`config.mk`:
```
export PLATFORM = asap7
export DESIGN_NAME = mips_load_run_ctrl
export DESIGN_NICKNAME = d
export VERILOG_FILES = /design/src/rtl/mips_load_run_ctrl.sv
export SDC_FILE = /design/constraint.sdc
export NUM_CORES = 1
export LEC_CHECK = 0
export ABC_AREA = 1
export BUFFER_PORTS_ARGS = -buffer_cell BUFx2_ASAP7_75t_R
export CORE_MARGIN = 1.2
export CORE_UTILIZATION = 30
export CORNER = TC
export CTS_BUF_LIST = BUFx8_ASAP7_75t_R
export DETAILED_ROUTE_END_ITERATION = 10
export HOLD_SLACK_MARGIN = 5.0
export PLACE_DENSITY = 0.54
export SLEW_MARGIN = 20
export SYNTH_ARGS = -nofsm -noshare
export SYNTH_HDL_FRONTEND = slang
export SYNTH_SLANG_ARGS = --single-unit
```
`constraint.sdc`:
```
# times in ps, capacitances in fF
create_clock -name clk -period 570 [get_ports clk]
set_input_delay 114 -clock clk [delete_from_list [all_inputs] [get_ports clk]]
set_output_delay 114 -clock clk [all_outputs]
set_load 1 [all_outputs]
```
`src/rtl/mips_load_run_ctrl.sv`:
```
// Load/run sequencer for the single-cycle MIPS core: streams words into instruction/data memory, then runs the core for a bounded budget.
// Optional LOADER_CHECKSUM_EN: adds a wrapping sum of the payload words written since the last LOAD header.
module mips_load_run_ctrl #(
  parameter int ADDR_W          = 10,
  parameter int BUDGET_W        = 20,
  parameter int CORE_RST_CYCLES = 2
) (
  input  logic              clk,
  input  logic              rst,
  input  logic              s_valid,
  output logic              s_ready,
  input  logic [31:0]       s_data,
  output logic              enable,
  output logic              core_rst,
  output logic              inst_we,
  output logic              data_we,
  output logic [ADDR_W-1:0] wr_addr,
  output logic [31:0]       wr_data,
  output logic              busy,
  output logic              run_done,
  output logic              err,
  output logic [31:0]       checksum
);

  localparam int RC_W = (CORE_RST_CYCLES > 1) ? $clog2(CORE_RST_CYCLES) : 1;
  localparam logic [RC_W-1:0] RC_LAST = RC_W'(CORE_RST_CYCLES - 1);

  localparam logic [1:0] CMD_LOAD_I = 2'b00;
  localparam logic [1:0] CMD_LOAD_D = 2'b01;
  localparam logic [1:0] CMD_RUN    = 2'b10;
  localparam logic [1:0] CMD_ABORT  = 2'b11;

  typedef enum logic [1:0] {S_IDLE, S_LOAD, S_CRST, S_RUN} state_t;

  state_t              state_q, state_d;
  logic [ADDR_W-1:0]   addr_q, addr_d;
  logic [ADDR_W-1:0]   cnt_q, cnt_d;
  logic                tgt_q, tgt_d;
  logic [BUDGET_W-1:0] budget_q, budget_d;
  logic [RC_W-1:0]     rc_q, rc_d;
  logic                s_ready_q, s_ready_d;
  logic                enable_q, enable_d;
  logic                core_rst_q, core_rst_d;
  logic                inst_we_q, inst_we_d;
  logic                data_we_q, data_we_d;
  logic [ADDR_W-1:0]   wr_addr_q, wr_addr_d;
  logic [31:0]         wr_data_q, wr_data_d;
  logic                run_done_q, run_done_d;
  logic                err_q, err_d;
  logic                acc;
  logic [1:0]          cmd;

  assign acc = s_valid & s_ready_q;
  assign cmd = s_data[31:30];

  always_comb begin
    state_d    = state_q;
    addr_d     = addr_q;
    cnt_d      = cnt_q;
    tgt_d      = tgt_q;
    budget_d   = budget_q;
    rc_d       = rc_q;
    inst_we_d  = 1'b0;
    data_we_d  = 1'b0;
    wr_addr_d  = wr_addr_q;
    wr_data_d  = wr_data_q;
    run_done_d = 1'b0;
    err_d      = err_q;
    case (state_q)
      S_IDLE: begin
        if (acc) begin
          case (cmd)
            CMD_LOAD_I, CMD_LOAD_D: begin
              state_d = S_LOAD;
              tgt_d   = (cmd == CMD_LOAD_D);
              addr_d  = s_data[ADDR_W-1:0];
              cnt_d   = s_data[ADDR_W+15:16];
            end
            CMD_RUN: begin
              state_d  = S_CRST;
              budget_d = s_data[BUDGET_W-1:0];
              rc_d     = '0;
            end
            default: ;
          endcase
        end
      end
      S_LOAD: begin
        if (acc) begin
          wr_addr_d = addr_q;
          wr_data_d = s_data;
          inst_we_d = ~tgt_q;
          data_we_d = tgt_q;
          addr_d    = addr_q + 1'b1;
          cnt_d     = cnt_q - 1'b1;
          if (cnt_q == '0) state_d = S_IDLE;
        end
      end
      S_CRST: begin
        rc_d = rc_q + 1'b1;
        if (rc_q == RC_LAST) state_d = S_RUN;
      end
      S_RUN: begin
        if (acc && cmd == CMD_ABORT) begin
          state_d    = S_IDLE;
          run_done_d = 1'b1;
        end else begin
          if (acc) err_d = 1'b1;
          // A zero budget never counts down: the run only ends on ABORT.
          if (budget_q != '0) begin
            budget_d = budget_q - 1'b1;
            if (budget_q == BUDGET_W'(1)) begin
              state_d    = S_IDLE;
              run_done_d = 1'b1;
            end
          end
        end
      end
      default: state_d = S_IDLE;
    endcase
    s_ready_d  = (state_d != S_CRST);
    enable_d   = (state_d == S_IDLE) || (state_d == S_LOAD);
    core_rst_d = (state_d != S_RUN);
  end

  always_ff @(posedge clk or posedge rst) begin
    if (rst) begin
      state_q    <= S_IDLE;
      addr_q     <= '0;
      cnt_q      <= '0;
      tgt_q      <= 1'b0;
      budget_q   <= '0;
      rc_q       <= '0;
      s_ready_q  <= 1'b0;
      enable_q   <= 1'b1;
      core_rst_q <= 1'b1;
      inst_we_q  <= 1'b0;
      data_we_q  <= 1'b0;
      wr_addr_q  <= '0;
      wr_data_q  <= '0;
      run_done_q <= 1'b0;
      err_q      <= 1'b0;
    end else begin
      state_q    <= state_d;
      addr_q     <= addr_d;
      cnt_q      <= cnt_d;
      tgt_q      <= tgt_d;
      budget_q   <= budget_d;
      rc_q       <= rc_d;
      s_ready_q  <= s_ready_d;
      enable_q   <= enable_d;
      core_rst_q <= core_rst_d;
      inst_we_q  <= inst_we_d;
      data_we_q  <= data_we_d;
      wr_addr_q  <= wr_addr_d;
      wr_data_q  <= wr_data_d;
      run_done_q <= run_done_d;
      err_q      <= err_d;
    end
  end

`ifdef LOADER_CHECKSUM_EN
  logic [31:0] csum_q, csum_d;

  always_comb begin
    csum_d = csum_q;
    if (acc && state_q == S_IDLE && !s_data[31]) csum_d = '0;
    else if (acc && state_q == S_LOAD)           csum_d = csum_q + s_data;
  end

  always_ff @(posedge clk or posedge rst) begin
    if (rst) csum_q <= '0;
    else     csum_q <= csum_d;
  end

  assign checksum = csum_q;
`else
  assign checksum = '0;
`endif

  assign s_ready  = s_ready_q;
  assign enable   = enable_q;
  assign core_rst = core_rst_q;
  assign inst_we  = inst_we_q;
  assign data_we  = data_we_q;
  assign wr_addr  = wr_addr_q;
  assign wr_data  = wr_data_q;
  assign busy     = (state_q != S_IDLE);
  assign run_done = run_done_q;
  assign err      = err_q;

endmodule

```
Yosys cells after proc, flatten, opt, wreduce, memory -nomap -nowiden
Index checks and enable logic that the tools add are counted.
{"block": "op_classes", "muxes": 33, "n_addsub": 4, "n_reduce_logical": 18, "bitwise_logic": 3, "eq_ne": 16}
{"operator": "2-to-1 mux 20 bit", "n": 4}
{"operator": "2-to-1 mux 10 bit", "n": 6}
{"operator": "one-hot mux 10 bit (2 select lines)", "n": 2}
{"operator": "one-hot mux 20 bit (2 select lines)", "n": 1}
{"operator": "equality test 20 x 1 -> 1 bit, second input constant", "n": 1}
{"operator": "nonzero test 20 bit", "n": 1}
{"operator": "subtractor 20 x 1 -> 20 bit, second input constant", "n": 1}
{"operator": "2-to-1 mux 2 bit", "n": 7}
{"operator": "!= test 2 bit, second input constant", "n": 6}
{"operator": "adder 10 x 1 -> 10 bit, second input constant", "n": 1}
{"operator": "logical NOT 10 bit", "n": 1}
{"operator": "2-to-1 mux 1 bit", "n": 10}
{"operator": "subtractor 10 x 1 -> 10 bit, second input constant", "n": 1}
{"operator": "AND reduction 3 bit", "n": 3}
{"operator": "equality test 2 bit, second input constant", "n": 4}
{"operator": "one-hot mux 2 bit (4 select lines)", "n": 1}
{"operator": "nonzero test 2 bit", "n": 4}
{"operator": "equality test 2 x 1 -> 1 bit, second input constant", "n": 3}
{"operator": "logical NOT 2 bit", "n": 3}
{"operator": "AND reduction 5 bit", "n": 1}
{"operator": "!= test 2 x 1 -> 1 bit, second input constant", "n": 2}
{"operator": "one-hot mux 2 bit (2 select lines)", "n": 1}
{"operator": "AND reduction 4 bit", "n": 1}
{"operator": "inverter 1 bit", "n": 2}
{"operator": "other kinds (7)", "n": 7}
{"block": "word_totals", "output_inout_bits": 82, "register_bits": 93, "word_cells": 89}

Logic depth before layout (Yosys ltp)
Gate-level depths: netlist of the first run.
{"block": "logic_depth", "depth_word": 7, "ltp_mapped": 10, "mapped_depth_nobuf": 8}

Worst setup path after synthesis of the first run
OpenSTA, ideal clock, no wires.
{"block": "synth_path", "kind": "input-to-reg", "startpoint": "input s_valid", "endpoint": "register cnt_q[4]", "n_path_buf": 2, "arrival_ps": 296.4, "stages": 9, "required_time_ps": 551.2, "setup_slack_ps": 254.7, "cell_sequence": "INVx1 > NOR2x1 > INVx1 > AO21x1 > BUFx6f > INVx5 > BUFx6f > OA21x2 > AO22x2"}
{"block": "synth_between", "elab_chain_cells": 3, "elab_cells_between_ends": 4, "classes_between": "2 x eq/ne; 1 x bitwise; 1 x reduce/logical"}
{"item": "start, declared", "line": "10", "text": "input logic s_valid,"}
{"item": "AND 1 bit (*)", "line": "53", "text": "assign acc = s_valid & s_ready_q;"}
{"item": "!= test 2 bit (no source line)"}
{"item": "AND reduction 4 bit (no source line) (*)"}
{"item": "end signal, assigned", "line": "146", "text": "cnt_q <= cnt_d;"}
{"item": "end, declared", "line": "37", "text": "logic [ADDR_W-1:0] cnt_q, cnt_d;"}
Mark *: on every way between the ends. The rest lies on a longest branch, timed or not.
A chain may end at the register's enable or synchronous reset.

Worst setup path in the final report of the first run
{"block": "layout_path", "startpoint": "register state_q[1]", "endpoint": "register addr_q[1]"}
{"block": "layout_between", "elab_chain_cells": 3, "elab_cells_between_ends": 8, "classes_between": "4 x eq/ne; 1 x mux; 3 x reduce/logical"}
{"item": "start, declared", "line": "35", "text": "state_t state_q, state_d;"}
{"item": "start signal, assigned", "line": "144", "text": "state_q <= state_d;"}
{"item": "equality test 2 x 1 -> 1 bit or logical NOT 2 bit (tied branches)", "line": "69", "text": "case (state_q)"}
{"item": "!= test 2 bit (no source line), or another cell as far along"}
{"item": "AND reduction 4 bit (no source line)"}
{"item": "end signal, assigned", "line": "145", "text": "addr_q <= addr_d;"}
{"item": "end, declared", "line": "36", "text": "logic [ADDR_W-1:0] addr_q, addr_d;"}
Parallel ways exist; a longest one is shown, timed or not.

==> reports/metrics.cfg, run 1 <==
[pwr]
power_frac_comb_pct=49.7
power.density_nw_per_um2=11270
power.sequential.fraction_pct=37.2
share_clk_of_total_power_pct=13.1
cell_internal_power_w=0.0006060
vdd.ir_drop.worst_mv=4.007
switching_power_w=0.0004309
total_power_w=0.001037
p_leak_nw=57.82
switching_share_pct=41.56

[hold_path]
worst_hold_startpoint=addr_q[3]
worstHoldPathType=flop to flop

[setup_path]
cp_data_arrival_time_ps=460
cp-startpoint=state_q[1]
path_class=flop to flop
worstReg2RegStart=state_q[1]
timing.critical_path.fanout_max=22
worst_setup_path_start_kind=flop
critPathRequiredTime_ps=608
end_kind=flop

[final_layout]
number_of_nets_in_the_layout=801
mostFrequentLayoutCells=INVx1_ASAP7_75t_R (97), DFFASRHQNx1_ASAP7_75t_R (93), TIEHIx1_ASAP7_75t_R (93), BUFx2_ASAP7_75t_R (84), AO21x1_ASAP7_75t_R (83)
mostFrequentLayoutCell=INVx1_ASAP7_75t_R
synthToLayoutAreaGrowth_pct=16.30
drive_above_1_share_pct=21.66
antenna-diode-count=0

[logic_synthesis]
yosys_most_used_dff=DFFASRHQNx1_ASAP7_75t_R
netlist-cell-type-count=33
synth.yosys.warnings=1
mappedNetlistArea_sq_um=79.14
yosys_register_bits=93
synthArstFlopShare_pct=100.0
syn-mean-instance-area_sq_um=0.1317
synth_top_cells_by_area=DFFASRHQNx1_ASAP7_75t_R (45%), AO21x1_ASAP7_75t_R (9.2%), AND3x1_ASAP7_75t_R (5.6%)
largest_area_contributor_in_the_synthesized_netlist=DFFASRHQNx1_ASAP7_75t_R
proportion_of_synthesized_chip_area_in_sequential_cells_pct=44.55
postSynthCellCount=601
synth.top_cell.area_share_pct=44.55

[clock_tree]
h_tree_lvls=3
tritoncts=built
cts-hold-fix-buffers=0
ctsResizeCount=0
postCtsSetupRepairBufs=0
clk_path_buf_depth=2
clock_pin_slew_reported_for_the_worst_setup_and_hold_paths_after_clock_tree_synthesis_ps=19
worstSkewPairLatency_ps=56
numCtsBuffers=9
cts.sinks=93
ctsRootBufferMaster=BUFx8_ASAP7_75t_R

[timing]
setup_ws_ps=148.2
setup_tns_ps=0
slew-limit-headroom_pct=42.79
period_minus_slack_ps=421.8
max_freq_mhz=2371
report.final.setup_viol=0
timing.hold.ws_ps=58.06
final.setup_skew_ps=4.166
rsz0062_at_grt=false
maxSlewViolCount=0
fin_crit_sh_pct=74.00
hold_viol=0
worst_pin_slew_ps=183.1

[placed_design]
port_buffers=84
dpl.hpwl_mm=1.242
place_ws_ps=149.1
routabilityCongestion=0.5351

[routing]
drt-wirelength-per-cell_um=1.946
remaining_drc_errors=0
drt_wl_total_mm=1.730
first_pass_iters=3
dr.first_iter.drc_count=98
post_drt_via_cell_ratio=6.184
detailroute.via_count=5498
drt.antenna.violating_nets=0

[floorplan]
ios=117
initial_utilization_pct=30.77
fp.coreArea_sq_um=257.2
die_area_sq_um=347.5
die-width_um=18.64
die_h_um=18.64
fp-row-count=59

[global_route]
globalRouteTotalUtil_pct=6.041
grt_pass1_wl_mm=2.647
maximum_number_of_pins_on_one_net_before_global_route_repair=61
gr-total-overflow=0
grt_pass1_vias=5017

[job]
timing.max_cap.violations=0

[run_status]
status=completed

critical path: stages (launching register included):
cell and delay, ps:
DFFASRHQNx1_ASAP7_75t_R 104, INVx2_ASAP7_75t_R 43, NOR2x2_ASAP7_75t_R 20, INVx2_ASAP7_75t_R 53, AO21x1_ASAP7_75t_R 74, INVx5_ASAP7_75t_R 40
OA21x2_ASAP7_75t_R 32, NAND2x1_ASAP7_75t_R 11, OA21x2_ASAP7_75t_R 22
worst paths after layout:
path / to / slack [ps] / cells past startpoint
worst max-delay path: addr_q[1] / 148 / 8
worst min-delay path: addr_q[3] / 58 / 1
worst max register to register: addr_q[1] / 148 / 8
worst min register to register: addr_q[3] / 58 / 1
max in group asynchronous: wr_data[10] / 374 / 3
min in group asynchronous: wr_addr[3] / 89 / 2
kinds of logic (layout without fill, tap and decap cells):
logic type | count (synthesis) | in the layout | share of synthesized area (%)
AO/OA/AOI/OAI | 161 | 161 | 20.47
XOR/XNOR | 8 | 8 | 1.621
buffers and inverters | 162 | 209 | 12.10
flip-flops | 93 | 93 | 44.55
other | 2 | 125 | 0.1105
AND/OR/NAND/NOR | 175 | 175 | 21.15
sequential cells by signal, summed over array words and instances, names as in the netlist:
register / cells
wr_data: 32
budget_q: 20
addr_q: 10
cnt_q: 10
wr_addr: 10
state_q: 2
core_rst: 1
data_we: 1
enable: 1
err: 1
inst_we: 1
rc_q: 1
run_done: 1
s_ready: 1
tgt_q: 1
metrics by stage:
stage	utilization, %	instances	area [sq um]
2_1_floorplan	-	724	84.52
3_3_place_gp	34.92	873	89.83
3_5_place_dp	34.92	873	89.83
4_1_cts	35.79	889	92.04
5_1_grt	35.79	889	92.04
6_report	35.79	889	92.04
cells in the mapped netlist (5+ instances only):
master / number
INVx1_ASAP7_75t_R: 97
AO21x1_ASAP7_75t_R: 83
AOI21x1_ASAP7_75t_R: 15
AO21x2_ASAP7_75t_R: 12
NOR2x1_ASAP7_75t_R: 49
BUFx6f_ASAP7_75t_R: 6
NOR3x1_ASAP7_75t_R: 7
OAI21x1_ASAP7_75t_R: 25
AND2x2_ASAP7_75t_R: 6
BUFx2_ASAP7_75t_R: 52
OA21x2_ASAP7_75t_R: 16
AND3x1_ASAP7_75t_R: 51
NOR2x2_ASAP7_75t_R: 5
NAND2x1_ASAP7_75t_R: 41
NAND3x1_ASAP7_75t_R: 5
XOR2x2_ASAP7_75t_R: 7
DFFASRHQNx1_ASAP7_75t_R: 93
power groups by stage:
stage / Clock [W] / Combinational [W] / Sequential, W
6_report: 0.000136 / 0.000515 / 0.000386
5_1_grt: 0.000146 / 0.000548 / 0.000392
4_1_cts: 0.000139 / 0.000520 / 0.000386
3_5_place_dp: 0 / 0.000519 / 0.000391
3_3_place_gp: 0 / 0.000518 / 0.000391
2_1_floorplan: 0 / 0.000448 / 0.000382
metal layers:
layer	routed length (um)	part of all wire (%)	track usage, %
M6	0	0	0
M3	752	43	10.86
M5	74	4.3	2.224
M2	782	45	15.14
M4	120	6.9	1.621
M7	0	0	0
layout make-up:
type / count / area, sq um
clock buffer: 10 / 1.750
clock inverter: 6 / 0.4666
fill: 1356 / 165.2
inverter: 103 / 4.680
multi-input combinational: 344 / 34.22
sequential: 93 / 35.25
tap: 118 / 3.441
tie: 125 / 5.468
timing repair buffer: 90 / 6.765
Power figures use the tool's default switching activity.
==> run 2, diff against run 1 <==
--- a/config.mk
+++ b/config.mk
@@ -5,7 +5,7 @@
 export SDC_FILE = /design/constraint.sdc
 export NUM_CORES = 1
 export LEC_CHECK = 0
-export ABC_AREA = 1
+export ABC_AREA = 0
 export BUFFER_PORTS_ARGS = -buffer_cell BUFx2_ASAP7_75t_R
 export CORE_MARGIN = 1.2
 export CORE_UTILIZATION = 30
==> constraint.sdc (replaced) <==
# times in ps, capacitances in fF
create_clock -name clk -period 430 [get_ports clk]
set_input_delay 86 -clock clk [delete_from_list [all_inputs] [get_ports clk]]
set_output_delay 86 -clock clk [all_outputs]
set_load 1 [all_outputs]
==> run 2 against run 1 <==
Net effect:
- synthesized cell count down 4.2%
- cell area is 0.57% lower
- clock skew fell by 0.19 ps
- utilization is 0.20 points lower
- largest cell class unchanged
- critical endpoint is now addr_q[9]
- worst hold slack lost 8.8 ps
==> reports/metrics.cfg, run 2 <==
[run_status]
status=completed

[clock_tree]
cts.sinks=93  ; unchanged
cts-hold-fix-buffers=0  ; unchanged
ctsResizeCount=0  ; unchanged
ctsRootBufferMaster=BUFx8_ASAP7_75t_R
worstSkewPairLatency_ps=56  ; about the same
h_tree_lvls=3  ; unchanged
postCtsSetupRepairBufs=0  ; unchanged
tritoncts=built
clk_path_buf_depth=2  ; unchanged
numCtsBuffers=9  ; unchanged
clock_pin_slew_reported_for_the_worst_setup_and_hold_paths_after_clock_tree_synthesis_ps=22  ; +2 ps

[global_route]
maximum_number_of_pins_on_one_net_before_global_route_repair=45  ; -26%
globalRouteTotalUtil_pct=6.424  ; +0.38 points
gr-total-overflow=0  ; unchanged
grt_pass1_wl_mm=2.832  ; +7.0%
grt_pass1_vias=5280  ; +5.2%

[floorplan]
fp.coreArea_sq_um=257.2  ; unchanged
die_h_um=18.62  ; -0.13%
die-width_um=18.62  ; -0.13%
ios=117  ; unchanged
initial_utilization_pct=30.67  ; -0.096 points
die_area_sq_um=346.6  ; -0.27%
fp-row-count=59  ; unchanged

[timing]
timing.hold.ws_ps=49.31  ; -8.751 ps
worst_pin_slew_ps=151.9  ; -31.20 ps
final.setup_skew_ps=3.971  ; -0.1946 ps
period_minus_slack_ps=350.9  ; -70.96 ps
rsz0062_at_grt=false
hold_viol=0  ; unchanged
report.final.setup_viol=0  ; unchanged
maxSlewViolCount=0  ; unchanged
slew-limit-headroom_pct=52.54  ; +9.7 points
setup_tns_ps=0  ; unchanged
max_freq_mhz=2850  ; +20%
fin_crit_sh_pct=81.59  ; +7.6 points

[pwr]
p_leak_nw=58.54  ; +1.2%
power.density_nw_per_um2=14460  ; +28%
vdd.ir_drop.worst_mv=4.488  ; +12%

[setup_path]
critical_path.endpoint=addr_q[9]
cp_data_arrival_time_ps=389  ; -71 ps
reg2reg_depth=6  ; -2
critPathRequiredTime_ps=468  ; -140 ps
timing.critical_path.fanout_max=30  ; +36%
worstReg2RegStart=state_q[0]
cp-startpoint=state_q[0]
path_class=flop to flop
setup.reg_to_reg.worst_slack_ps=79  ; -69 ps
end_kind=flop
r2r_end=addr_q[9]
worst_setup_path_start_kind=flop

[logic_synthesis]
yosysMostFrequentCell=DFFASRHQNx1_ASAP7_75t_R
yosys_most_used_dff=DFFASRHQNx1_ASAP7_75t_R
synth.top_cell.area_share_pct=44.69  ; +0.14 points
synthTopCellsByCount=DFFASRHQNx1_ASAP7_75t_R (93), INVx1_ASAP7_75t_R (88), AO21x1_ASAP7_75t_R (62), BUFx2_ASAP7_75t_R (59), OA21x2_ASAP7_75t_R (59)
proportion_of_synthesized_chip_area_in_sequential_cells_pct=44.69  ; +0.14 points
mappedNetlistArea_sq_um=78.89  ; -0.31%
postSynthCellCount=576  ; -4.2%
yosys_register_bits=93  ; unchanged
largest_area_contributor_in_the_synthesized_netlist=DFFASRHQNx1_ASAP7_75t_R
synthArstFlopShare_pct=100.0  ; unchanged
syn-mean-instance-area_sq_um=0.1370  ; +4.0%
synth.yosys.warnings=1  ; unchanged
netlist-cell-type-count=36  ; +9.1%
synth_top_cells_by_area=DFFASRHQNx1_ASAP7_75t_R (45%), OA21x2_ASAP7_75t_R (7.6%), AO21x1_ASAP7_75t_R (6.9%)

[placed_design]
dpl.hpwl_mm=1.329  ; +7.0%
routabilityCongestion=0.5233  ; -2.2%
post_dp_cell_area_sq_um=89.51  ; -0.36%
port_buffers=84  ; unchanged

[final_layout]
finish.instance_area_sq_um=91.52  ; -0.57%
number_of_nets_in_the_layout=772  ; -3.6%
nFillCells=1336  ; -1.5%
antenna-diode-count=0  ; unchanged
largest_reg_flops=32  ; unchanged
synthToLayoutAreaGrowth_pct=16.01
mostFrequentLayoutCells=DFFASRHQNx1_ASAP7_75t_R (93), TIEHIx1_ASAP7_75t_R (93), INVx1_ASAP7_75t_R (91), BUFx2_ASAP7_75t_R (84), AO21x1_ASAP7_75t_R (62)
drive_above_1_share_pct=27.36  ; +5.7 points

[routing]
remaining_drc_errors=0  ; unchanged
dr.first_iter.drc_count=147  ; +50%
first_pass_iters=3  ; unchanged
drt.antenna.violating_nets=0  ; unchanged
post_drt_via_cell_ratio=6.633  ; +7.2%
detailroute.via_count=5704  ; +3.7%
drt-wirelength-per-cell_um=2.135  ; +9.7%
drt_wl_total_mm=1.836  ; +6.1%

[hold_path]
hold_path_depth=2  ; +1
worstHoldPathType=input pin to flop

[job]
timing.max_cap.violations=0  ; unchanged

[run 2: cell count changes after synthesis, sizes merged, moves of 11 or more]
| cell | delta |
|---|---|
| AND4 | +12 |
| NOR2 | -48 |
| BUF | +12 |
| AOI21 | -11 |
| OR3 | +12 |
| AOI22 | +28 |
| AND3 | -38 |
| AO21 | -32 |
| NAND2 | -14 |
| OA21 | +43 |
| INV | -14 |
[run 2: worst min path at each step]
stage,from,endpoint,slack (ps)
after floorplan,err,err,54
after global placement,cnt_q[2],cnt_q[2],63
after CTS,s_data[27],wr_data[27],49
final,s_data[26],wr_data[26],49
after global routing,s_data[26],wr_data[26],48
after detailed placement,cnt_q[9],cnt_q[9],62
[run 2: layout make-up]
class	count	area, sq um	share of cell area, %
Clock buffer	9	1.575	1.721
Clock inverter	7	0.4374	0.4779
Inverter	89	3.937	4.301
Multi-Input combinational cell	321	33.88	37.02
Sequential cell	93	35.25	38.52
Tap cell	118	3.441	3.760
Tie cell	125	5.468	5.974
Timing Repair Buffer	98	7.523	8.220
[run 2: routing by layer]
| metal | vias to the layer above | track usage [%] | wire length, um |
|---|---|---|---|
| M1 | 2130 | - | - |
| M2 | 3230 | 15.56 | 793 |
| M3 | 282 | 12.25 | 838 |
| M4 | 62 | 2.037 | 144 |
| M5 | 0 | 1.712 | 60 |
| M6 | 0 | 0 | 0 |
| M7 | - | 0 | 0 |
[run 2: metrics by stage]
stage,instances,worst slack (ps),total power [W],util [%]
floorplan,699,153.6,0.001054,-
CTS,860,84.44,0.001333,35.58
finish,860,79.15,0.001323,35.58
detailed placement,844,84.31,0.001166,34.80
global placement,844,84.81,0.001165,34.80
global route,860,69.38,0.001379,35.58
[run 2: cells by family after synthesis]
family,synth area share [%]
DFF,44.69
other,0.1109
buffers and inverters,12.25
and+or+nand+nor,13.49
AOI/OAI and AO/OA,29.46
[run 2: power by group]
part / switching [W] / internal [W] / total, W
clock: 0.0000922 / 0.0000766 / 0.000169
sequential: 0.000118 / 0.000439 / 0.000557
combinational: 0.000297 / 0.000300 / 0.000597
[run 2: critical path: stages, from the launching register on]
cell                     delay [ps]
DFFASRHQNx1_ASAP7_75t_R          95
INVx1_ASAP7_75t_R                38
AND2x2_ASAP7_75t_R               69
BUFx6f_ASAP7_75t_R               48
OA21x2_ASAP7_75t_R               29
OAI21x1_ASAP7_75t_R              12
OA21x2_ASAP7_75t_R               26
==> run 3, diff against run 2 <==
--- a/config.mk
+++ b/config.mk
@@ -5,7 +5,7 @@
 export SDC_FILE = /design/constraint.sdc
 export NUM_CORES = 1
 export LEC_CHECK = 0
-export ABC_AREA = 0
+export ABC_AREA = 1
 export BUFFER_PORTS_ARGS = -buffer_cell BUFx2_ASAP7_75t_R
 export CORE_MARGIN = 1.2
 export CORE_UTILIZATION = 30
==> constraint.sdc (replaced) <==
# times in ps, capacitances in fF
create_clock -name clk -period 362 [get_ports clk]
set_input_delay 72.4 -clock clk [delete_from_list [all_inputs] [get_ports clk]]
set_output_delay 72.4 -clock clk [all_outputs]
set_load 1 [all_outputs]
==> run 3 against run 2 <==
Net effect:
- via count down 3.9%
- die area up 0.27%
- critical endpoint is now budget_q[4]
- register-to-register slack worse by 46 ps
- worst hold slack worse by 14 ps
- sequential power is 8.1% higher
- utilization rose by 0.61 points
==> reports/metrics.cfg, run 3 (same netlist as run 1, synthesis figures left out) <==
[run_status]
status=completed

[placed_design]
routabilityCongestion=0.5253  ; +0.38%
port_buffers=84  ; unchanged
dp.cells=885  ; +4.9%
dpl.hpwl_mm=1.274  ; -4.1%

[timing]
period_minus_slack_ps=328.9  ; -21.96 ps
slew-limit-headroom_pct=53.90  ; +1.4 points
final.setup_skew_ps=3.954  ; -0.01756 ps
hold_viol=0  ; unchanged
rsz0062_at_grt=false
report.final.setup_viol=0  ; unchanged
max_freq_mhz=3040  ; +6.7%
fin_crit_sh_pct=90.85  ; +9.3 points
worst_pin_slew_ps=147.5  ; -4.379 ps
setup_tns_ps=0  ; unchanged
maxSlewViolCount=0  ; unchanged

[clock_tree]
postCtsSetupRepairBufs=0  ; unchanged
numCtsBuffers=9  ; unchanged
clk_path_buf_depth=2  ; unchanged
cts-hold-fix-buffers=0  ; unchanged
tritoncts=built
cts.sinks=93  ; unchanged
ctsResizeCount=0  ; unchanged
worstSkewPairLatency_ps=56  ; about the same
clock_pin_slew_reported_for_the_worst_setup_and_hold_paths_after_clock_tree_synthesis_ps=20  ; -2 ps
ctsRootBufferMaster=BUFx8_ASAP7_75t_R
h_tree_lvls=3  ; unchanged

[setup_path]
timing.critical_path.fanout_max=12  ; -60%
worst_setup_path_start_kind=flop
worstReg2RegStart=budget_q[1]
setup.reg_to_reg.worst_slack_ps=33  ; -46 ps
reg2reg_depth=8  ; +2
cp_data_arrival_time_ps=379  ; -10 ps
end_kind=flop
critPathRequiredTime_ps=412  ; -56 ps
r2r_end=budget_q[4]
path_class=flop to flop

[job]
timing.max_cap.violations=0  ; unchanged

[floorplan]
die_h_um=18.64  ; +0.13%
initial_utilization_pct=30.77  ; +0.096 points
die-width_um=18.64  ; +0.13%
die_area_sq_um=347.5  ; +0.27%
fp.coreArea_sq_um=257.2  ; unchanged
fp-row-count=59  ; unchanged
ios=117  ; unchanged

[final_layout]
antenna-diode-count=0  ; unchanged
drive_above_1_share_pct=22.86  ; -4.5 points
fin_cells=901  ; +4.8%
largest_reg_flops=32  ; unchanged
mostFrequentLayoutCells=INVx1_ASAP7_75t_R (97), DFFASRHQNx1_ASAP7_75t_R (93), TIEHIx1_ASAP7_75t_R (93), BUFx2_ASAP7_75t_R (84), AO21x1_ASAP7_75t_R (83)
synthToLayoutAreaGrowth_pct=17.63
mostFrequentLayoutCell=INVx1_ASAP7_75t_R
number_of_nets_in_the_layout=813  ; +5.3%

[routing]
detailroute.via_count=5483  ; -3.9%
first_pass_iters=4  ; +1
drt_wl_total_mm=1.735  ; -5.5%
drt.antenna.violating_nets=0  ; unchanged
remaining_drc_errors=0  ; unchanged
post_drt_via_cell_ratio=6.085  ; -8.2%
dr.first_iter.drc_count=111  ; -24%
drt-wirelength-per-cell_um=1.926  ; -9.8%

[pwr]
vdd.ir_drop.worst_mv=4.718  ; +5.1%
p_leak_nw=59.47  ; +1.6%
power.density_nw_per_um2=17740  ; +23%

[global_route]
gr-total-overflow=0  ; unchanged
grt_pass1_vias=5221  ; -1.1%
globalRouteTotalUtil_pct=6.153  ; -0.27 points
grt_pass1_wl_mm=2.702  ; -4.6%
maximum_number_of_pins_on_one_net_before_global_route_repair=61  ; +36%

[hold_path]
worstHoldPathType=input pin to asynchronous set/reset pin

[run 3: changes by cell type in the layout (fill, tap and decap cells not counted), moves of 11 or more]
cell,previous run,this run
AND3x1_ASAP7_75t_R,13,51
AND4x1_ASAP7_75t_R,13,2
AO21x1_ASAP7_75t_R,62,83
AO21x2_ASAP7_75t_R,1,12
AOI21x1_ASAP7_75t_R,4,15
AOI22x1_ASAP7_75t_R,31,3
NAND2x1_ASAP7_75t_R,30,41
NOR2x1_ASAP7_75t_R,6,49
OA21x2_ASAP7_75t_R,59,16
OR3x1_ASAP7_75t_R,14,2
[run 3: final cells by class]
type / count / area, sq um
Clock inverter: 6 / 0.4666
Clock buffer: 10 / 1.750
Tap cell: 118 / 3.441
Sequential cell: 93 / 35.25
Timing Repair Buffer: 102 / 7.815
Multi-Input combinational cell: 344 / 34.22
Inverter: 103 / 4.680
Fill cell: 1387 / 164.1
Tie cell: 125 / 5.468
[run 3: metrics by stage]
stage / hold WS (ps) / area (sq um) / worst slack [ps] / power, W / utilization (%)
6_report: 34.82 / 93.09 / 33.11 / 0.001651 / 36.19
5_1_grt: 34.24 / 93.09 / 18.36 / 0.001729 / 36.19
4_1_cts: 37.01 / 93.09 / 29.93 / 0.001667 / 36.19
3_5_place_dp: 58.46 / 90.88 / 31.92 / 0.001452 / 35.33
3_3_place_gp: 58.64 / 90.88 / 39.14 / 0.001450 / 35.33
2_1_floorplan: 56.47 / 84.53 / 68.22 / 0.001306 / -
[run 3: worst max-delay path by stage]
stage / startpoint / to / cells after the start
floorplan: budget_q[0] / budget_q[6] / 8
global placement: budget_q[1] / budget_q[11] / 8
detailed placement: budget_q[1] / budget_q[11] / 8
CTS: budget_q[1] / budget_q[4] / 8
global route: budget_q[1] / budget_q[4] / 8
finish: budget_q[1] / budget_q[4] / 8
[run 3: report_power, final]
part	total (W)	switching, W	internal (W)
sequential	0.000602	0.000105	0.000497
combinational	0.000835	0.000463	0.000371
clock	0.000214	0.000113	0.000101
total	0.00165	0.000682	0.000969
[run 3: critical path: stages, from the launching register on]
cell,delay (ps)
DFFASRHQNx1_ASAP7_75t_R,80
NAND2x2_ASAP7_75t_R,30
NOR2x2_ASAP7_75t_R,26
NAND2x2_ASAP7_75t_R,36
NOR3x1_ASAP7_75t_R,20
OAI21x1_ASAP7_75t_R,41
BUFx3_ASAP7_75t_R,45
NOR2x1_ASAP7_75t_R,15
AO21x2_ASAP7_75t_R,27
[run 3: per-layer routing]
metal	global-route usage [%]	wire length, um	up-vias
M1	-	-	2112
M2	14.99	766	3064
M3	11.44	777	243
M4	1.835	124	64
M5	2.049	66	0
M6	0	0	0
M7	0	0	-
